This design was run with modified .lib files in place of the original ASAP7 PDK's. Gate delays, capacitances and power were changed (see the excerpt below), so these are not the results of the original ASAP7. The PDK's .lef, .gds and wire RC files are unchanged.

$ cat src/rtl/cal_seq_ctrl_if.sv
// Request/response bundle for the calculation sequencer: operation in, result out.
// Master is the requester/consumer side; slave is the sequencer.
interface cal_seq_ctrl_if #(
    parameter int unsigned W = 4
);
    logic             in_valid;
    logic             in_ready;
    logic [1:0]       op;
    logic [W-1:0]     a;
    logic [W-1:0]     b;
    logic             out_valid;
    logic             out_ready;
    logic [2*W-1:0]   result;
    logic             flag;
    logic             err;

    modport master (
        output in_valid, op, a, b, out_ready,
        input  in_ready, out_valid, result, flag, err
    );

    modport slave (
        input  in_valid, op, a, b, out_ready,
        output in_ready, out_valid, result, flag, err
    );
endinterface

$ cat src/rtl/cal_seq_ctrl.sv
// Sequenced ADD/SUB/MUL unit: one-cycle add/sub, W-cycle shift-add multiply,
// valid/ready handshakes on both sides, results held until the next completion.
module cal_seq_ctrl #(
    parameter int unsigned W = 4
) (
    input  logic          clk,
    input  logic          rst,
    cal_seq_ctrl_if.slave bus
);
    localparam int unsigned RW = 2 * W;
    localparam int unsigned CW = (W > 1) ? $clog2(W) : 1;

    localparam logic [1:0] OP_ADD = 2'b00;
    localparam logic [1:0] OP_SUB = 2'b01;
    localparam logic [1:0] OP_MUL = 2'b10;

    typedef enum logic [1:0] {
        IDLE = 2'd0,
        EXEC = 2'd1,
        MUL  = 2'd2,
        DONE = 2'd3
    } state_t;

    state_t          state,     state_nxt;
    logic [1:0]      op_q,      op_nxt;
    logic [W-1:0]    a_q,       a_nxt;
    logic [W-1:0]    b_q,       b_nxt;
    logic [RW-1:0]   mcand_q,   mcand_nxt;
    logic [RW-1:0]   acc_q,     acc_nxt;
    logic [CW-1:0]   cnt_q,     cnt_nxt;
    logic            in_ready_q,  in_ready_nxt;
    logic            out_valid_q, out_valid_nxt;
    logic [RW-1:0]   result_q,  result_nxt;
    logic            flag_q,    flag_nxt;
    logic            err_q,     err_nxt;

    logic [W:0]      sum;
    logic [W-1:0]    diff;
    logic [RW-1:0]   acc_add;

    // Datapath terms; b_q doubles as the right-shifting multiplier in MUL.
    always_comb begin
        sum     = {1'b0, a_q} + {1'b0, b_q};
        diff    = a_q - b_q;
        acc_add = acc_q + (b_q[0] ? mcand_q : '0);
    end

    // Next-state and next-register values.
    always_comb begin
        state_nxt     = state;
        op_nxt        = op_q;
        a_nxt         = a_q;
        b_nxt         = b_q;
        mcand_nxt     = mcand_q;
        acc_nxt       = acc_q;
        cnt_nxt       = cnt_q;
        in_ready_nxt  = in_ready_q;
        out_valid_nxt = out_valid_q;
        result_nxt    = result_q;
        flag_nxt      = flag_q;
        err_nxt       = err_q;

        case (state)
            IDLE: begin
                if (bus.in_valid && in_ready_q) begin
                    op_nxt       = bus.op;
                    a_nxt        = bus.a;
                    b_nxt        = bus.b;
                    mcand_nxt    = RW'(bus.a);
                    acc_nxt      = '0;
                    cnt_nxt      = '0;
                    in_ready_nxt = 1'b0;
                    state_nxt    = (bus.op == OP_MUL) ? MUL : EXEC;
                end
            end
            EXEC: begin
                case (op_q)
                    OP_ADD: begin
                        result_nxt = RW'(sum);
                        flag_nxt   = sum[W];
                        err_nxt    = 1'b0;
                    end
                    OP_SUB: begin
                        result_nxt = RW'(diff);
                        flag_nxt   = (a_q < b_q);
                        err_nxt    = 1'b0;
                    end
                    default: begin
                        result_nxt = '0;
                        flag_nxt   = 1'b0;
                        err_nxt    = 1'b1;
                    end
                endcase
                out_valid_nxt = 1'b1;
                state_nxt     = DONE;
            end
            MUL: begin
                acc_nxt   = acc_add;
                mcand_nxt = mcand_q << 1;
                b_nxt     = b_q >> 1;
                cnt_nxt   = cnt_q + CW'(1);
                // Last iteration: counter wraps and the final sum is published.
                if (cnt_q == CW'(W - 1)) begin
                    cnt_nxt       = '0;
                    result_nxt    = acc_add;
                    flag_nxt      = |acc_add[RW-1:W];
                    err_nxt       = 1'b0;
                    out_valid_nxt = 1'b1;
                    state_nxt     = DONE;
                end
            end
            DONE: begin
                if (bus.out_ready) begin
                    out_valid_nxt = 1'b0;
                    in_ready_nxt  = 1'b1;
                    state_nxt     = IDLE;
                end
            end
            default: begin
                state_nxt = IDLE;
            end
        endcase
    end

    // State and datapath registers; reset overrides any handshake.
    always_ff @(posedge clk) begin
        if (rst) begin
            state       <= IDLE;
            op_q        <= '0;
            a_q         <= '0;
            b_q         <= '0;
            mcand_q     <= '0;
            acc_q       <= '0;
            cnt_q       <= '0;
            in_ready_q  <= 1'b1;
            out_valid_q <= 1'b0;
            result_q    <= '0;
            flag_q      <= 1'b0;
            err_q       <= 1'b0;
        end else begin
            state       <= state_nxt;
            op_q        <= op_nxt;
            a_q         <= a_nxt;
            b_q         <= b_nxt;
            mcand_q     <= mcand_nxt;
            acc_q       <= acc_nxt;
            cnt_q       <= cnt_nxt;
            in_ready_q  <= in_ready_nxt;
            out_valid_q <= out_valid_nxt;
            result_q    <= result_nxt;
            flag_q      <= flag_nxt;
            err_q       <= err_nxt;
        end
    end

    assign bus.in_ready  = in_ready_q;
    assign bus.out_valid = out_valid_q;
    assign bus.result    = result_q;
    assign bus.flag      = flag_q;
    assign bus.err       = err_q;
endmodule

$ cat src/flat_wrapper.sv
// flat-port wrapper written by rule: the top's interface ports become plain ports
module cal_seq_ctrl_flat 
#(
    parameter int unsigned W = 4
)
  (clk, rst, bus_in_valid, bus_op, bus_a, bus_b, bus_out_ready, bus_in_ready, bus_out_valid, bus_result, bus_flag, bus_err);
  cal_seq_ctrl_if #(.W(W)) bus_i ();
  input  logic clk;
  input  logic rst;
  input wire logic [$bits(bus_i.in_valid)-1:0] bus_in_valid;
  input wire logic [$bits(bus_i.op)-1:0] bus_op;
  input wire logic [$bits(bus_i.a)-1:0] bus_a;
  input wire logic [$bits(bus_i.b)-1:0] bus_b;
  input wire logic [$bits(bus_i.out_ready)-1:0] bus_out_ready;
  output wire logic [$bits(bus_i.in_ready)-1:0] bus_in_ready;
  output wire logic [$bits(bus_i.out_valid)-1:0] bus_out_valid;
  output wire logic [$bits(bus_i.result)-1:0] bus_result;
  output wire logic [$bits(bus_i.flag)-1:0] bus_flag;
  output wire logic [$bits(bus_i.err)-1:0] bus_err;
  assign bus_i.in_valid = bus_in_valid;
  assign bus_i.op = bus_op;
  assign bus_i.a = bus_a;
  assign bus_i.b = bus_b;
  assign bus_i.out_ready = bus_out_ready;
  assign bus_in_ready = bus_i.in_ready;
  assign bus_out_valid = bus_i.out_valid;
  assign bus_result = bus_i.result;
  assign bus_flag = bus_i.flag;
  assign bus_err = bus_i.err;
  cal_seq_ctrl #(.W(W)) u_core (.clk(clk), .rst(rst), .bus(bus_i));
endmodule
$ cat config.mk
export PLATFORM = asap7
export DESIGN_NAME = cal_seq_ctrl_flat
export DESIGN_NICKNAME = d
export VERILOG_FILES = /design/src/rtl/cal_seq_ctrl_if.sv /design/src/rtl/cal_seq_ctrl.sv /design/src/flat_wrapper.sv
export SDC_FILE = /design/constraint.sdc
export NUM_CORES = 1
export LEC_CHECK = 0
export BC_NLDM_LIB_FILES = /design/modified/asap7sc7p5t_AO_RVT_FF_nldm_211120.lib /design/modified/asap7sc7p5t_INVBUF_RVT_FF_nldm_220122.lib /design/modified/asap7sc7p5t_OA_RVT_FF_nldm_211120.lib /design/modified/asap7sc7p5t_SIMPLE_RVT_FF_nldm_211120.lib /design/modified/asap7sc7p5t_SEQ_RVT_FF_nldm_220123.lib
export BUFFER_PORTS_ARGS = -buffer_cell BUFx4_ASAP7_75t_R
export CAP_MARGIN = 25
export CORE_MARGIN = 1
export CORE_UTILIZATION = 42
export CORNER = BC
export CTS_CLUSTER_DIAMETER = 20
export DETAILED_ROUTE_END_ITERATION = 7
export PLACE_DENSITY = 0.69
export SLEW_MARGIN = 0
export SYNTH_ARGS = -nofsm -noshare
export SYNTH_HDL_FRONTEND = slang
export SYNTH_SLANG_ARGS = --single-unit
$ cat constraint.sdc
# times in ps, capacitances in fF
create_clock -name clk -period 330 [get_ports clk]
set_input_delay 82.5 -clock clk [delete_from_list [all_inputs] [get_ports clk]]
set_output_delay 82.5 -clock clk [all_outputs]
set_load 2 [all_outputs]
$ cat asap7_excerpts/config.mk
# Some lines of asap7/config.mk
# A value set with ?= is a default, which the design's own settings replace.
export DONT_USE_CELLS          = *x1p*_ASAP7* *xp*_ASAP7*
export DONT_USE_CELLS          += SDF* ICG*
export IO_PLACER_H             ?= M4
export IO_PLACER_V             ?= M5
export PLACE_DENSITY ?= 0.60
export MIN_ROUTING_LAYER       ?= M2
export MIN_CLK_ROUTING_LAYER   ?= M4
export MAX_ROUTING_LAYER       ?= M7
$ cat asap7_excerpts/tech.lef
# Some lines of asap7/lef/asap7_tech_1x_201209.lef
LAYER M2
  TYPE ROUTING ;
  DIRECTION HORIZONTAL ;
  WIDTH 0.018 ;
  PITCH 0.045 0.036 ;
END M2
LAYER M3
  TYPE ROUTING ;
  DIRECTION VERTICAL ;
  PITCH 0.036 ;
  WIDTH 0.018 ;
END M3
LAYER M4
  TYPE ROUTING ;
  DIRECTION HORIZONTAL ;
  PITCH 0.048 ;
  WIDTH 0.024 ;
END M4
LAYER M5
  TYPE ROUTING ;
  DIRECTION VERTICAL ;
  PITCH 0.048 ;
  WIDTH 0.024 ;
END M5
LAYER M6
  TYPE ROUTING ;
  DIRECTION HORIZONTAL ;
  PITCH 0.064 ;
  WIDTH 0.032 ;
END M6
LAYER M7
  TYPE ROUTING ;
  DIRECTION VERTICAL ;
  PITCH 0.064 ;
  WIDTH 0.032 ;
  TYPE ROUTING ;
  DIRECTION VERTICAL ;
END M7
# Some lines of asap7/lef/asap7sc7p5t_28_R_1x_220121a.lef
SITE asap7sc7p5t
  CLASS CORE ;
  SIZE 0.054 BY 0.270 ;
END asap7sc7p5t
$ cat asap7_excerpts/setRC.tcl
# Some lines of asap7/setRC.tcl
# Resistance in kohm and capacitance in fF, per um of wire. Final timing uses extracted values instead.
set_layer_rc -layer M2 -resistance 4.62311E-02 -capacitance 1.84542E-01
set_layer_rc -layer M3 -resistance 3.63251E-02 -capacitance 1.53955E-01
set_layer_rc -layer M4 -resistance 2.03083E-02 -capacitance 1.89434E-01
set_layer_rc -layer M5 -resistance 1.93005E-02 -capacitance 1.71593E-01
set_layer_rc -layer M6 -resistance 1.18619E-02 -capacitance 1.76146E-01
set_layer_rc -layer M7 -resistance 1.25311E-02 -capacitance 1.47030E-01
set_wire_rc -signal -resistance 3.23151E-02 -capacitance 1.73323E-01
set_wire_rc -clock -resistance 5.13971E-02 -capacitance 1.44549E-01
$ cat asap7_excerpts/modified/cells.lib
/* modified .lib (not the original values) */
/* An excerpt, not the whole library; the values are the modified ones that the flow read. It holds,
   for a selection of cell families, the type with the most total area after synthesis (run 1). It
   also covers part of the worst setup path after synthesis (run 1). Delay tables are given for some
   arcs of that path, cut to the rows and columns near its slews and loads. Of an arc's conditions,
   only those that set its delay on the path are kept. Further tables are examples, with their first
   few index points only. All files have the units and conditions of the first. Other cells,
   attributes and tables are omitted. */
/* /design/modified/asap7sc7p5t_AO_RVT_FF_nldm_211120.lib (modified) */
library (asap7sc7p5t_AO_RVT_FF_nldm_211120) {
  delay_model : table_lookup;
  capacitive_load_unit (1,ff);
  leakage_power_unit : "1pW";
  time_unit : "1ps";
  voltage_unit : "1V";
  nom_voltage : 0.77;
  lu_table_template (delay_template_7x7_x1) {
    variable_1 : input_net_transition;
    variable_2 : total_output_net_capacitance;
  }
  cell (AOI211x1_ASAP7_75t_R) {
    area : 0.17496;
    leakage_power () {
      value : 57.8067;
    }
    pin (Y) {
      direction : output;
      function : "(!A1 * !B * !C) + (!A2 * !B * !C)";
      timing () {
        related_pin : "B";
        timing_sense : negative_unate;
        timing_type : combinational;
        when : "(!A1 * A2 * !C)";
        cell_rise (delay_template_7x7_x1) {
          index_1 ("5, 10");
          index_2 ("0.72, 1.44");
          values ( \
            "7.00783, 9.10463", \
            "7.8639, 9.9729" \
          );
        }
      }
    }
    pin (A1) {
      direction : input;
      capacitance : 0.979874;
    }
    pin (A2) {
      direction : input;
      capacitance : 1.06679;
    }
    pin (B) {
      direction : input;
      capacitance : 1.04333;
    }
    pin (C) {
      direction : input;
      capacitance : 1.13386;
    }
  }
}
/* /design/modified/asap7sc7p5t_INVBUF_RVT_FF_nldm_220122.lib (modified) */
library (asap7sc7p5t_INVBUF_RVT_FF_nldm_211120) {
  lu_table_template (delay_template_7x7_x1) {
    variable_1 : input_net_transition;
    variable_2 : total_output_net_capacitance;
  }
  cell (BUFx2_ASAP7_75t_R) {
    area : 0.0729;
    leakage_power () {
      value : 88.7182;
    }
    pin (Y) {
      direction : output;
      function : "A";
    }
    pin (A) {
      direction : input;
      capacitance : 0.617435;
    }
  }
  cell (BUFx3_ASAP7_75t_R) {
    area : 0.08748;
    pin (Y) {
      direction : output;
      function : "A";
      timing () {
        related_pin : "A";
        timing_sense : positive_unate;
        timing_type : combinational;
        cell_rise (delay_template_7x7_x1) {
          index_1 ("10, 20, 40");
          index_2 ("2.88, 5.76, 11.52");
          values ( \
            "8.71878, 10.422, 13.5532", \
            "10.3221, 12.0327, 15.1385", \
            "12.4658, 14.1957, 17.356" \
          );
        }
      }
    }
    pin (A) {
      direction : input;
      capacitance : 0.742059;
    }
  }
  cell (INVx1_ASAP7_75t_R) {
    area : 0.04374;
    leakage_power () {
      value : 40.7702;
    }
    pin (Y) {
      direction : output;
      function : "!A";
      timing () {
        related_pin : "A";
        timing_sense : negative_unate;
        timing_type : combinational;
        cell_rise (delay_template_7x7_x1) {
          index_1 ("5, 10, 20");
          index_2 ("0.72, 1.44");
          values ( \
            "3.24328, 4.47649", \
            "4.16623, 5.52662", \
            "5.47239, 7.2794" \
          );
        }
      }
    }
    pin (A) {
      direction : input;
      capacitance : 0.717902;
    }
  }
}
/* /design/modified/asap7sc7p5t_OA_RVT_FF_nldm_211120.lib (modified) */
library (asap7sc7p5t_OA_RVT_FF_nldm_211120) {
  lu_table_template (delay_template_7x7_x1) {
    variable_1 : input_net_transition;
    variable_2 : total_output_net_capacitance;
  }
  power_lut_template (power_template_7x7_x1) {
    variable_1 : input_transition_time;
    variable_2 : total_output_net_capacitance;
  }
  cell (OA211x2_ASAP7_75t_R) {
    area : 0.11664;
    leakage_power () {
      value : 142.831;
    }
    pin (Y) {
      direction : output;
      function : "(A1 * B * C) + (A2 * B * C)";
      timing () {
        related_pin : "A2";
        timing_sense : positive_unate;
        timing_type : combinational;
        cell_fall (delay_template_7x7_x1) {
          index_1 ("10, 20, 40, 80");
          index_2 ("1.44, 2.88");
          values ( \
            "16.7258, 18.704", \
            "18.8979, 20.8762", \
            "22.9009, 24.8631", \
            "28.8768, 30.9593" \
          );
        }
      }
      internal_power () {
        related_pin : "C";
        when : "(!A1 * A2 * B)";
        rise_power (power_template_7x7_x1) {
          index_1 ("5, 10, 20");
          index_2 ("1.44, 2.88, 5.76");
          values ( \
            "0.183822, 0.188627, 0.196024", \
            "0.182117, 0.18676, 0.19422", \
            "0.180001, 0.183924, 0.186211" \
          );
        }
      }
    }
    pin (A1) {
      direction : input;
      capacitance : 0.492461;
    }
    pin (A2) {
      direction : input;
      capacitance : 0.519081;
    }
    pin (B) {
      direction : input;
      capacitance : 0.397685;
    }
    pin (C) {
      direction : input;
      capacitance : 0.407008;
    }
  }
}
/* /design/modified/asap7sc7p5t_SIMPLE_RVT_FF_nldm_211120.lib (modified) */
library (asap7sc7p5t_SIMPLE_RVT_FF_nldm_250407) {
  lu_table_template (delay_template_7x7) {
    variable_1 : input_net_transition;
    variable_2 : total_output_net_capacitance;
  }
  power_lut_template (power_template_7x7) {
    variable_1 : input_transition_time;
    variable_2 : total_output_net_capacitance;
  }
  cell (AND2x2_ASAP7_75t_R) {
    area : 0.08748;
    cell_leakage_power : 145.309;
    leakage_power () {
      value : 145.309;
    }
    pin (Y) {
      direction : output;
      function : "(A * B)";
      timing () {
        related_pin : "A";
        timing_sense : positive_unate;
        timing_type : combinational;
        cell_fall (delay_template_7x7) {
          index_1 ("10, 20, 40");
          index_2 ("1.44, 2.88");
          values ( \
            "12.3673, 14.0596", \
            "14.8618, 16.5548", \
            "18.8112, 20.5789" \
          );
        }
      }
    }
    pin (A) {
      direction : input;
      capacitance : 0.559872;
    }
    pin (B) {
      direction : input;
      capacitance : 0.571241;
    }
  }
  cell (FAx1_ASAP7_75t_R) {
    area : 0.20412;
    cell_leakage_power : 181.788;
    leakage_power () {
      value : 181.788;
    }
    pin (CON) {
      direction : output;
      function : "(!A * !B) + (!A * !CI) + (!B * !CI)";
      timing () {
        related_pin : "B";
        timing_sense : negative_unate;
        timing_type : combinational;
        when : "(A * !CI)";
        cell_fall (delay_template_7x7) {
          index_1 ("5, 10, 20");
          index_2 ("0.72, 1.44, 2.88");
          values ( \
            "13.5266, 16.8801, 23.4087", \
            "15.057, 18.4553, 25.0201", \
            "18.274, 21.6999, 28.3234" \
          );
        }
      }
    }
    pin (SN) {
      direction : output;
      function : "(A * B * !CI) + (A * !B * CI) + (!A * B * CI) + (!A * !B * !CI)";
    }
    pin (A) {
      direction : input;
      capacitance : 1.81852;
    }
    pin (B) {
      direction : input;
      capacitance : 1.99536;
    }
    pin (CI) {
      direction : input;
      capacitance : 1.46965;
    }
  }
  cell (NAND2x1_ASAP7_75t_R) {
    area : 0.08748;
    cell_leakage_power : 65.7205;
    leakage_power () {
      value : 65.7205;
    }
    pin (Y) {
      direction : output;
      function : "(!A) + (!B)";
      timing () {
        related_pin : "A";
        timing_sense : negative_unate;
        timing_type : combinational;
        cell_rise (delay_template_7x7) {
          index_1 ("5, 10, 20");
          index_2 ("0.72, 1.44");
          values ( \
            "5.11826, 6.43975", \
            "6.20003, 7.52941", \
            "8.11424, 9.69599" \
          );
        }
      }
      internal_power () {
        related_pin : "B";
        rise_power (power_template_7x7) {
          index_1 ("5, 10, 20");
          index_2 ("0.72, 1.44");
          values ( \
            "0.178704, 0.195382", \
            "0.162989, 0.177458", \
            "0.157433, 0.166089" \
          );
        }
      }
    }
    pin (A) {
      direction : input;
      capacitance : 0.841604;
    }
    pin (B) {
      direction : input;
      capacitance : 0.842829;
    }
  }
  cell (NOR2x1_ASAP7_75t_R) {
    area : 0.08748;
    cell_leakage_power : 43.5793;
    leakage_power () {
      value : 43.5793;
    }
    pin (Y) {
      direction : output;
      function : "(!A * !B)";
      timing () {
        related_pin : "A";
        timing_sense : negative_unate;
        timing_type : combinational;
        cell_rise (delay_template_7x7) {
          index_1 ("5, 10, 20");
          index_2 ("0.72, 1.44");
          values ( \
            "4.39324, 5.61638", \
            "5.18236, 6.44454", \
            "6.199, 7.70387" \
          );
        }
      }
    }
    pin (A) {
      direction : input;
      capacitance : 0.882446;
    }
    pin (B) {
      direction : input;
      capacitance : 0.894394;
    }
  }
  cell (OR2x2_ASAP7_75t_R) {
    area : 0.08748;
    pin (Y) {
      direction : output;
      function : "(A) + (B)";
      timing () {
        related_pin : "A";
        timing_sense : positive_unate;
        timing_type : combinational;
        cell_rise (delay_template_7x7) {
          index_1 ("10, 20");
          index_2 ("1.44, 2.88");
          values ( \
            "10.6157, 12.1897", \
            "12.5866, 14.1605" \
          );
        }
      }
    }
    pin (A) {
      direction : input;
      capacitance : 0.568378;
    }
    pin (B) {
      direction : input;
      capacitance : 0.566322;
    }
  }
  cell (OR3x1_ASAP7_75t_R) {
    area : 0.08748;
    cell_leakage_power : 112.85;
    leakage_power () {
      value : 112.85;
    }
    pin (Y) {
      direction : output;
      function : "(A) + (B) + (C)";
    }
    pin (A) {
      direction : input;
      capacitance : 0.647158;
    }
    pin (B) {
      direction : input;
      capacitance : 0.607055;
    }
    pin (C) {
      direction : input;
      capacitance : 0.639805;
    }
  }
  cell (XNOR2x2_ASAP7_75t_R) {
    area : 0.16038;
    cell_leakage_power : 246.984;
    leakage_power () {
      value : 246.984;
    }
    pin (Y) {
      direction : output;
      function : "(A * B) + (!A * !B)";
      timing () {
        related_pin : "A";
        timing_sense : non_unate;
        timing_type : combinational;
        cell_rise (delay_template_7x7) {
          index_1 ("5, 10");
          index_2 ("1.44, 2.88, 5.76");
          values ( \
            "15.7588, 17.4821, 20.5759", \
            "16.6369, 18.3643, 21.455" \
          );
        }
      }
    }
    pin (A) {
      direction : input;
      capacitance : 1.0606;
    }
    pin (B) {
      direction : input;
      capacitance : 0.994053;
    }
  }
}
/* /design/modified/asap7sc7p5t_SEQ_RVT_FF_nldm_220123.lib (modified) */
library (asap7sc7p5t_SEQ_RVT_FF_nldm_220123) {
  lu_table_template (delay_template_7x7) {
    variable_1 : input_net_transition;
    variable_2 : total_output_net_capacitance;
  }
  power_lut_template (passive_power_template_7x1) {
    variable_1 : input_transition_time;
  }
  cell (DFFHQNx1_ASAP7_75t_R) {
    area : 0.2916;
    leakage_power () {
      value : 233.582;
    }
    pin (QN) {
      direction : output;
      function : "IQN";
      timing () {
        related_pin : "CLK";
        timing_sense : non_unate;
        timing_type : rising_edge;
        cell_rise (delay_template_7x7) {
          index_1 ("5, 10");
          index_2 ("0.72, 1.44, 2.88");
          values ( \
            "28.6917, 31.5233, 36.153", \
            "30.0286, 32.8264, 37.4614" \
          );
        }
      }
    }
    pin (CLK) {
      direction : input;
      capacitance : 0.443708;
      internal_power () {
        when : "(!D * !QN)";
        fall_power (passive_power_template_7x1) {
          index_1 ("5, 10, 20");
          values ( \
            "0.912422, 0.905057, 0.898503" \
          );
        }
      }
    }
    pin (D) {
      direction : input;
      capacitance : 0.528147;
    }
    ff (IQN,IQNN) {
      clocked_on : "CLK";
      next_state : "!D";
    }
  }
}
The following results are with the modified .lib, not the original.
[Word level (Yosys, flattened, before mapping)]
Index checks and enable logic that the tools add are counted.
Cells by class
  add/subtract/negate cells: 4
  magnitude comparators: 1
  equality and inequality tests: 9
  muxes and demuxes: 30
  reduce and logical (&&, ||, !) cells: 15
Operators by type and width (number)
  one-hot mux 8 bit (2 select lines): 3
  two-way mux 8 bit: 4
  two-way mux 2 bit: 6
  one-hot mux 5 bit (2 select lines): 1
  AND reduction 3 bit: 3
  adder 8 bit: 1
  equality test 2 bit, second input constant: 4
  one-hot mux 1 bit (2 select lines): 4
  one-hot mux 2 bit (4 select lines): 1
  one-hot mux 4 bit (2 select lines): 1
  two-way mux 1 bit: 7
  AND reduction 2 bit: 3
  nonzero test 2 bit: 3
  adder 4 x 4 -> 5 bit: 1
  equality test 2 x 1 -> 1 bit, second input constant: 2
  zero test 2 bit: 2
  < comparator 4 bit: 1
  two-way mux 4 bit: 1
  != test 2 x 1 -> 1 bit, second input constant: 2
  one-hot mux 2 bit (2 select lines): 1
  OR reduction 4 bit: 1
  subtractor 4 bit: 1
  one-hot mux 1 bit (3 select lines): 1
  nonzero test 3 bit: 1
  4 further kinds: 4
Storage, ports and cells
  bits in registers: 42
  bits of input ports: 14
  output and inout bits: 12
  logic and storage cells: 71

[Depth between registers and ports, before layout]
Gate-level depths: netlist (run 1).
  depth in word-level cells: 5
  depth in mapped cells: 12
  gate-level depth less buffers: 10

[Worst setup path after synthesis (run 1)]
OpenSTA, ideal clock, no wires.
  path type: register -> register
  start: reg u_core.b_q[0]
  end: reg u_core.result_q[4], in the netlist u_core.bus.result[4]
  setup time: 12.9 ps
  data arrival time: 182.6 ps
  required time: 317.1 ps
  path slack: 134.5 ps
  stages on the path, launching flop included: 11
  buffers on the path: 2
  period minus slack after synthesis: 195.5 ps
  cells stage by stage: DFFHQNx1 -> BUFx3 -> BUFx2 -> OR2x2 -> FAx1 -> OA211x2 -> OR3x1 -> AND2x2 -> OR3x1 -> OA211x2 -> AOI211x1
On the way
  longest elaborated chain between the ends: 4
  elaborated cells between the ends (all ways): 6
  classes of those cells: 2 x add/sub; 4 x mux
Ends and longest elaborated chain
  from (decl): line cal_seq_ctrl.sv:27  | logic [W-1:0] b_q, b_nxt;
  from (signal assigned): line cal_seq_ctrl.sv:144  | b_q <= b_nxt;
  two-way mux 8 bit: line cal_seq_ctrl.sv:45  | acc_add = acc_q + (b_q[0] ? mcand_q : '0);
  adder 8 bit: line cal_seq_ctrl.sv:45
  two-way mux 8 bit: line cal_seq_ctrl.sv:103  | if (cnt_q == CW'(W - 1)) begin
  one-hot mux 8 bit (2 select lines) *: line cal_seq_ctrl.sv:63  | case (state)
  to (signal assigned): line cal_seq_ctrl.sv:150  | result_q <= result_nxt;
  to (decl): line cal_seq_ctrl.sv:33  | logic [RW-1:0] result_q, result_nxt;
Mark *: on every way between the ends. The rest lies on a longest branch, timed or not. The select of a mux whose other input is x is not followed.
A chain may end at the register's enable or synchronous reset.

[Final worst setup path (run 1)]
  start: reg u_core.b_q[0]
  end: reg u_core.acc_q[6]
On the way
  longest elaborated chain between the ends: 3
Ends and longest elaborated chain
  two-way mux 8 bit: line cal_seq_ctrl.sv:45
  adder 8 bit: line cal_seq_ctrl.sv:45
  one-hot mux 8 bit (2 select lines): line cal_seq_ctrl.sv:63
  to (signal assigned): line cal_seq_ctrl.sv:146  | acc_q <= acc_nxt;
  to (decl): line cal_seq_ctrl.sv:29  | logic [RW-1:0] acc_q, acc_nxt;
No other way between the ends.

[The excerpt's cells in the synthesized netlist (run 1)]
Instances and area
  DFFHQNx1: number 42, total area 12.247 um^2
  OA211x2: number 20, total area 2.333 um^2
  NAND2x1: number 23, total area 2.012 um^2
  AOI211x1: number 11, total area 1.925 um^2
  XNOR2x2: number 11, total area 1.764 um^2
  INVx1: number 37, total area 1.618 um^2
  AND2x2: number 18, total area 1.575 um^2
  NOR2x1: number 18, total area 1.575 um^2
  FAx1: number 7, total area 1.429 um^2
  OR3x1: number 11, total area 0.962 um^2
  BUFx2: number 13, total area 0.948 um^2
  OR2x2: number 7, total area 0.612 um^2
  BUFx3: number 2, total area 0.175 um^2
  types not in the excerpt (17): number 70, total area 7.932 um^2
  total: number 290, total area 37.106 um^2

[Slew, load and delay along the worst setup path after synthesis (run 1)]
OpenSTA, ideal clock, no wires.
Start of the path
  path type: register -> register
  launch clock arrival: 0.0 ps
Arc by arc
  DFFHQNx1: pins CLK->QN, edges rise->rise, input slew 0.0 ps, fanout 3, load 2.04 fF, arc delay 32.1 ps
  BUFx3: pins A->Y, edges rise->rise, input slew 17.8 ps, fanout 10, load 7.44 fF, arc delay 12.6 ps
  BUFx2: pins A->Y, edges rise->rise, input slew 10.7 ps, fanout 10, load 7.81 fF, arc delay 14.0 ps
  OR2x2: pins A->Y, edges rise->rise, input slew 15.3 ps, fanout 1, load 1.99 fF, arc delay 12.3 ps
  FAx1: pins B->CON, edges rise->fall, input slew 6.5 ps, fanout 4, load 2.55 fF, arc delay 22.4 ps
  OA211x2: pins A2->Y, edges fall->fall, input slew 38.2 ps, fanout 1, load 0.65 fF, arc delay 21.5 ps
  OR3x1: pins A->Y, edges fall->fall, input slew 6.6 ps, fanout 4, load 2.73 fF, arc delay 16.6 ps
  AND2x2: pins A->Y, edges fall->fall, input slew 12.2 ps, fanout 1, load 0.61 fF, arc delay 11.9 ps
  OR3x1: pins B->Y, edges fall->fall, input slew 4.0 ps, fanout 2, load 0.97 fF, arc delay 13.3 ps
  OA211x2: pins C->Y, edges fall->fall, input slew 6.6 ps, fanout 1, load 1.04 fF, arc delay 19.1 ps
  AOI211x1: pins B->Y, edges fall->rise, input slew 7.3 ps, fanout 1, load 0.53 fF, arc delay 6.8 ps
At the end point
  data arrival time: 182.6 ps
  required time: 317.1 ps
  path slack: 134.5 ps

The following results are with the modified .lib, not the original.
==> results of run 1 <==
[area by class of cell]
type | instances | area (um^2)
fill | 456 | 44.8
clock inverter | 1 | 0.0729
timing repair buffer | 25 | 2.55
sequential | 42 | 12.2
clock buffer | 6 | 0.539
inverter | 37 | 1.62
tap | 68 | 1.98
multi-input combinational | 195 | 22.0
[cells in the mapped netlist, types with 2 or more instances]
master	number	area, um^2
AND2x2_ASAP7_75t_R	18	1.57
AND3x1_ASAP7_75t_R	5	0.437
AO21x1_ASAP7_75t_R	20	1.75
AO32x1_ASAP7_75t_R	6	0.700
AOI211x1_ASAP7_75t_R	11	1.92
AOI21x1_ASAP7_75t_R	3	0.350
BUFx2_ASAP7_75t_R	13	0.948
BUFx3_ASAP7_75t_R	2	0.175
DFFHQNx1_ASAP7_75t_R	42	12.2
FAx1_ASAP7_75t_R	7	1.43
INVx1_ASAP7_75t_R	37	1.62
NAND2x1_ASAP7_75t_R	23	2.01
NOR2x1_ASAP7_75t_R	18	1.57
OA211x2_ASAP7_75t_R	20	2.33
OA21x2_ASAP7_75t_R	13	1.33
OA22x2_ASAP7_75t_R	2	0.292
OAI21x1_ASAP7_75t_R	2	0.233
OAI22x1_ASAP7_75t_R	9	1.31
OR2x2_ASAP7_75t_R	7	0.612
OR3x1_ASAP7_75t_R	11	0.962
XNOR2x2_ASAP7_75t_R	11	1.76
XOR2x2_ASAP7_75t_R	2	0.321
[kinds of logic after synthesis]
group / after synthesis / share of synthesized area
XOR/XNOR: 14 / 0.0609
buffers and inverters: 53 / 0.0778
AND/OR/NAND/NOR: 84 / 0.200
AO/OA/AOI/OAI: 89 / 0.289
flip-flops: 42 / 0.330
adder cells (fa/ha/maj): 8 / 0.0420
[sequential cells by signal, indices dropped and copies added (netlist names)]
signal / count
u_core.op_q: 2
u_core.bus.in_ready: 1
u_core.a_q: 4
u_core.mcand_q: 8
u_core.bus.result: 8
u_core.bus.flag: 1
u_core.cnt_q: 2
u_core.b_q: 4
u_core.bus.out_valid: 1
u_core.bus.err: 1
u_core.acc_q: 8
u_core.state: 2
[where the power goes]
group	internal [mW]	switching, mW
combinational	0.0630	0.0709
clock	0.0448	0.0578
sequential	0.272	0.0244
total	0.379	0.153
[worst min path at each step]
stage | from | to | slack, ps | depth (start not counted)
after floorplan | u_core.bus.result[0] | u_core.bus.result[0] | 32 | 1
after global placement | u_core.bus.result[0] | u_core.bus.result[0] | 32 | 1
after detailed placement | u_core.bus.result[0] | u_core.bus.result[0] | 32 | 1
after CTS | u_core.bus.result[0] | u_core.bus.result[0] | 33 | 1
after global routing | u_core.bus.result[1] | u_core.bus.result[1] | 34 | 1
final | u_core.bus.result[1] | u_core.bus.result[1] | 32 | 1
[worst max-delay path, cell delays in order (launching register included)]
cell and delay [ps]:
DFFHQNx1_ASAP7_75t_R 69, OR3x2_ASAP7_75t_R 30, FAx1_ASAP7_75t_R 30, OA211x2_ASAP7_75t_R 20, OR3x1_ASAP7_75t_R 11, AO21x1_ASAP7_75t_R 12, XNOR2x2_ASAP7_75t_R 21, OAI22x1_ASAP7_75t_R 6
AND2x2_ASAP7_75t_R 12
[layer usage]
layer / vias up / routed length [um] / part of all wire / global-route usage
M1: 1001 / - / - / -
M2: 1382 / 274 / 0.41 / 0.154
M3: 107 / 326 / 0.48 / 0.139
M4: 20 / 52 / 0.077 / 0.0198
M5: 0 / 21 / 0.031 / 0.0232
M6: 0 / 0 / 0 / 0
M7: - / 0 / 0 / 0
==> insert_results.sql, run 1 <==
INSERT INTO impl_metrics (metric_group, metric, value, unit) VALUES
('run_status', 'status', 'finished clean', ''),
('clock_network', 'cts_resized', '0', ''),
('clock_network', 'clockBufferDepth', '2', ''),
('route', 'remaining_drc_errors', '0', ''),
('layout', 'layout_common_cells', '42 x DFFHQNx1_ASAP7_75t_R, 37 x INVx1_ASAP7_75t_R, 25 x BUFx4_ASAP7_75t_R', ''),
('layout', 'layout.nets', '327', ''),
('setup_path', 'timing_worst_setup_path_type', 'reg -> reg', ''),
('route', 'drt_iter0_drc', '59', ''),
('global_route', 'grt.overflow.total', '0', ''),
('clock_network', 'clkLatencyLatePin', '23', 'ps'),
('logic_synthesis', 'synth_cells', '290', ''),
('floorplanning', 'die-area', '130', 'um^2'),
('route', 'detail_route.wl_per_cell', '1.80', 'um'),
('global_route', 'maximum_number_of_pins_on_one_net_before_global_route_repair', '26', ''),
('layout', 'antenna-diode-count', '0', ''),
('place', 'dp_worst_setup_slack', '106', 'ps'),
('hold_path', 'worst_hold_path_type', 'reg -> reg', ''),
('clock_network', 'ctsHoldBuffers', '0', ''),
('setup_path', 'critical_path.endpoint_type', 'flip-flop', ''),
('floorplanning', 'fp.dieW', '11.4', 'um'),
('place', 'dpl-instance-area', '40.4', 'um^2'),
('route', 'postRouteWirelength', '674', 'um'),
('clock_network', 'h_tree_levels', '2', ''),
('sta', 'setup-tns-final', '0', 'ps'),
('floorplanning', 'dieHeight', '11.4', 'um'),
('floorplanning', 'initial_util', '0.433', ''),
('global_route', 'grt_first_pass_wirelength', '1.13', 'mm'),
('setup_path', 'worstSetupStartpoint', 'u_core.b_q[0]', ''),
('clock_network', 'num_cts_buffers', '5', ''),
('sta', 'timing.final.max_slew_violations', '0', ''),
('power_and_ir_drop', 'p_leak', '34.0', 'nW'),
('logic_synthesis', 'post_synth_instance_area', '37.1', 'um^2'),
('floorplanning', 'number_of_placement_rows', '34', ''),
('logic_synthesis', 'postSynth.asyncResetShare', '0', ''),
('sta', 'finalClockSkew', '2.68', 'ps'),
('sta', 'timing.hold.ws', '32.5', 'ps'),
('logic_synthesis', 'synth.yosys.seq_area_share', '0.330', ''),
('sta', 'rsz0062_at_grt', 'false', ''),
('layout', 'instances_no_fill', '374', ''),
('clock_network', 'cts_root_cell', 'BUFx2_ASAP7_75t_R', ''),
('global_route', 'grt_pass1_vias', '2483', ''),
('logic_synthesis', 'postSynthNetCount', '311', ''),
('clock_network', 'cts_setup_buffers', '0', ''),
('power_and_ir_drop', 'peakVddDrop', '3150', 'uV'),
('layout', 'layout-area-overhead-vs-synth', '10.5', '%'),
('sta', 'total_count_of_hold_check_failures_in_the_final_report', '0', ''),
('setup_path', 'max_fo_critical_path', '21', ''),
('clock_network', 'tritoncts_num_sinks', '42', ''),
('clock_network', 'cts.reportedPaths.clkPinSlew', '15', 'ps'),
('job', 'max_cap_viol_count', '0', ''),
('floorplanning', 'num_io_pins', '26', ''),
('place', 'portBuffers', '25', ''),
('layout', 'fin_util', '0.478', ''),
('place', 'global_placer_s_final_weighted_congestion', '0.554', ''),
('logic_synthesis', 'syn_avg_cell_area', '0.128', 'um^2'),
('logic_synthesis', 'synth_warnings', '1', ''),
('setup_path', 'crit_arrival', '238', 'ps'),
('route', 'postRouteAntennaNets', '0', ''),
('route', 'vias', '2510', ''),
('logic_synthesis', 'postSynthRegisterBits', '42', ''),
('sta', 'post-route-period-util', '0.672', ''),
('setup_path', 'setup.worst_path.start_class', 'flip-flop', ''),
('place', 'post-place-cells', '367', ''),
('floorplanning', 'floorplan.core_area', '85.8', 'um^2'),
('global_route', 'globalRouteTotalUtil', '0.0693', ''),
('sta', 'timing.final.crit_period', '222', 'ps'),
('logic_synthesis', 'yosys_most_used_dff', 'DFFHQNx1_ASAP7_75t_R', ''),
('setup_path', 'r2r-start', 'u_core.b_q[0]', ''),
('sta', 'worst_slew_pin_slew', '111', 'ps'),
('layout', 'layout_commonest_cell', 'DFFHQNx1_ASAP7_75t_R', ''),
('place', 'detailed_place_hpwl', '504', 'um');
(Power assumes the default switching activity.)
==> run 2, diff against run 1 <==
- PLACE_DENSITY: 0.69 -> 0.71
- clock period: 330 -> 185 ps (I/O delays scaled with it)
The following results are with the modified .lib, not the original.
==> insert_results.sql, run 2 (synthesis results as in run 1) <==
INSERT INTO impl_metrics (metric_group, metric, value, unit) VALUES
('sta', 'timing.hold.ws', '32.5', 'ps'),
('sta', 'max_freq', '5460', 'MHz'),
('clock_network', 'h_tree_levels', '2', ''),
('clock_network', 'clockBufferDepth', '2', ''),
('floorplanning', 'die-area', '130', 'um^2'),
('layout', 'antenna-diode-count', '0', ''),
('sta', 'timing.final.max_slew_violations', '0', ''),
('route', 'drt_iter0_drc', '54', ''),
('layout', 'multiInputGateArea', '22.0', 'um^2'),
('setup_path', 'max_fo_critical_path', '6', ''),
('route', 'remaining_drc_errors', '0', ''),
('route', 'postRouteWirelength', '666', 'um'),
('sta', 'finalSetupViolCount', '0', ''),
('layout', 'fillerInstances', '467', ''),
('layout', 'layout.area.seq', '12.3', 'um^2'),
('clock_network', 'num_cts_buffers', '5', ''),
('sta', 'worst_slew_pin_slew', '53.0', 'ps'),
('floorplanning', 'floorplan.core_area', '85.8', 'um^2'),
('clock_network', 'tritoncts_num_sinks', '42', ''),
('sta', 'total_count_of_hold_check_failures_in_the_final_report', '0', ''),
('layout', 'layout_common_cells', '41 x DFFHQNx1_ASAP7_75t_R, 36 x INVx1_ASAP7_75t_R, 25 x BUFx4_ASAP7_75t_R', ''),
('place', 'portBuffers', '25', ''),
('global_route', 'grt_pass1_vias', '2479', ''),
('global_route', 'globalRouteTotalUtil', '0.0687', ''),
('hold_path', 'worst_hold_path_type', 'reg -> reg', ''),
('sta', 'rsz0062_at_grt', 'true', ''),
('setup_path', 'timing_worst_setup_path_type', 'reg -> reg', ''),
('clock_network', 'cts_root_cell', 'BUFx2_ASAP7_75t_R', ''),
('layout', 'instances_no_fill', '385', ''),
('sta', 'finalClockSkew', '1.75', 'ps'),
('layout', 'layout-area-overhead-vs-synth', '12.8', '%'),
('run_status', 'status', 'finished clean', ''),
('sta', 'post-route-period-util', '0.990', ''),
('setup_path', 'critical_path.endpoint_type', 'flip-flop', ''),
('global_route', 'maximum_number_of_pins_on_one_net_before_global_route_repair', '26', ''),
('setup_path', 'cp_data_required_time', '201', 'ps'),
('power_and_ir_drop', 'power_per_cell_area', '22700', 'mW/mm^2'),
('place', 'global_placer_s_final_weighted_congestion', '0.544', ''),
('layout', 'layout.nets', '338', ''),
('route', 'vias', '2524', ''),
('place', 'dp_worst_setup_slack', '-0.807', 'ps'),
('power_and_ir_drop', 'peakVddDrop', '5570', 'uV'),
('route', 'detailedRoute.firstPassIterationCount', '4', ''),
('place', 'detailed_place_hpwl', '503', 'um'),
('sta', 'slew_headroom', '0.834', ''),
('floorplanning', 'number_of_placement_rows', '34', ''),
('setup_path', 'setup.worst_path.start_class', 'flip-flop', ''),
('clock_network', 'cts.reportedPaths.clkPinSlew', '14', 'ps'),
('route', 'detail_route.wl_per_cell', '1.73', 'um'),
('floorplanning', 'fp.dieW', '11.4', 'um'),
('route', 'postRouteAntennaNets', '0', ''),
('layout', 'layout-drive-gt1-share', '0.382', ''),
('setup_path', 'crit_arrival', '199', 'ps'),
('clock_network', 'tritoncts', 'built', ''),
('layout', 'layout_commonest_cell', 'DFFHQNx1_ASAP7_75t_R', ''),
('global_route', 'grt_first_pass_wirelength', '1.13', 'mm'),
('clock_network', 'clkLatencyLatePin', '22', 'ps'),
('job', 'max_cap_viol_count', '0', ''),
('floorplanning', 'dieHeight', '11.4', 'um'),
('floorplanning', 'initial_util', '0.433', ''),
('layout', 'fin_util', '0.488', ''),
('sta', 'timing.final.crit_period', '183', 'ps'),
('global_route', 'grt.overflow.total', '0', ''),
('floorplanning', 'num_io_pins', '26', ''),
('place', 'post-place-cells', '377', ''),
('power_and_ir_drop', 'p_leak', '35.1', 'nW'),
('sta', 'worst_slack', '1.77', 'ps'),
('power_and_ir_drop', 'fin_total_pwr', '0.952', 'mW'),
('route', 'viasPerCell', '6.56', '');
run 2: final timing paths:
check,slack [ps],cells after the start,endpoint,startpoint
worst max-delay path,2,11,u_core.bus.flag,u_core.b_q[0]
worst min-delay path,32,1,u_core.bus.result[4],u_core.bus.result[4]
worst max register to register,2,11,u_core.bus.flag,u_core.b_q[0]
worst min register to register,32,1,u_core.bus.result[4],u_core.bus.result[4]
run 2: layer usage:
metal,global-route usage,vias to the layer above,routed length [um]
M3,0.132,108,316
M5,0.0215,0,20
M6,0,0,0
M2,0.163,1373,285
M1,-,1022,-
M4,0.0176,21,44
M7,0,-,0
run 2: critical path, cell delays in order, from the launching register on:
cell and delay [ps]:
DFFHQNx2_ASAP7_75t_R 44, BUFx3_ASAP7_75t_R 11, NOR2x1_ASAP7_75t_R 5, FAx1_ASAP7_75t_R 14
INVx1_ASAP7_75t_R 8, FAx1_ASAP7_75t_R 14, INVx1_ASAP7_75t_R 8, FAx1_ASAP7_75t_R 16
OR3x1_ASAP7_75t_R 15, OA211x2_ASAP7_75t_R 19, AOI221x1_ASAP7_75t_R 8, OA21x2_ASAP7_75t_R 12
run 2: power by group:
part           total [mW]  internal [mW]  leakage [nW]  switching [mW]
Clock               0.161         0.0642         0.311          0.0970
Sequential          0.515          0.486          10.7          0.0294
Combinational       0.276          0.130          24.2           0.146
Total               0.952          0.680          35.1           0.272
run 2: area by class of cell:
type                            count  share of cell area
Sequential cell                    42               0.293
Inverter                           37              0.0390
Timing Repair Buffer               36              0.0839
Multi-Input combinational cell    195               0.525
Clock buffer                        7              0.0122
Tap cell                           68              0.0474
run 2: per-stage QoR:
stage                     area, um^2  setup TNS [ps]
after floorplan                 37.2           -1.04
after CTS                       41.8               0
after global routing            41.9           -7.73
final                           41.9               0
after global placement          41.2               0
after detailed placement        41.2          -0.807
run 2: what timing repair did:
action	in CTS	in global routing
resized for setup	0	2
setup buffers	0	1
setup endpoints to repair	0	3
hold buffers	0	0
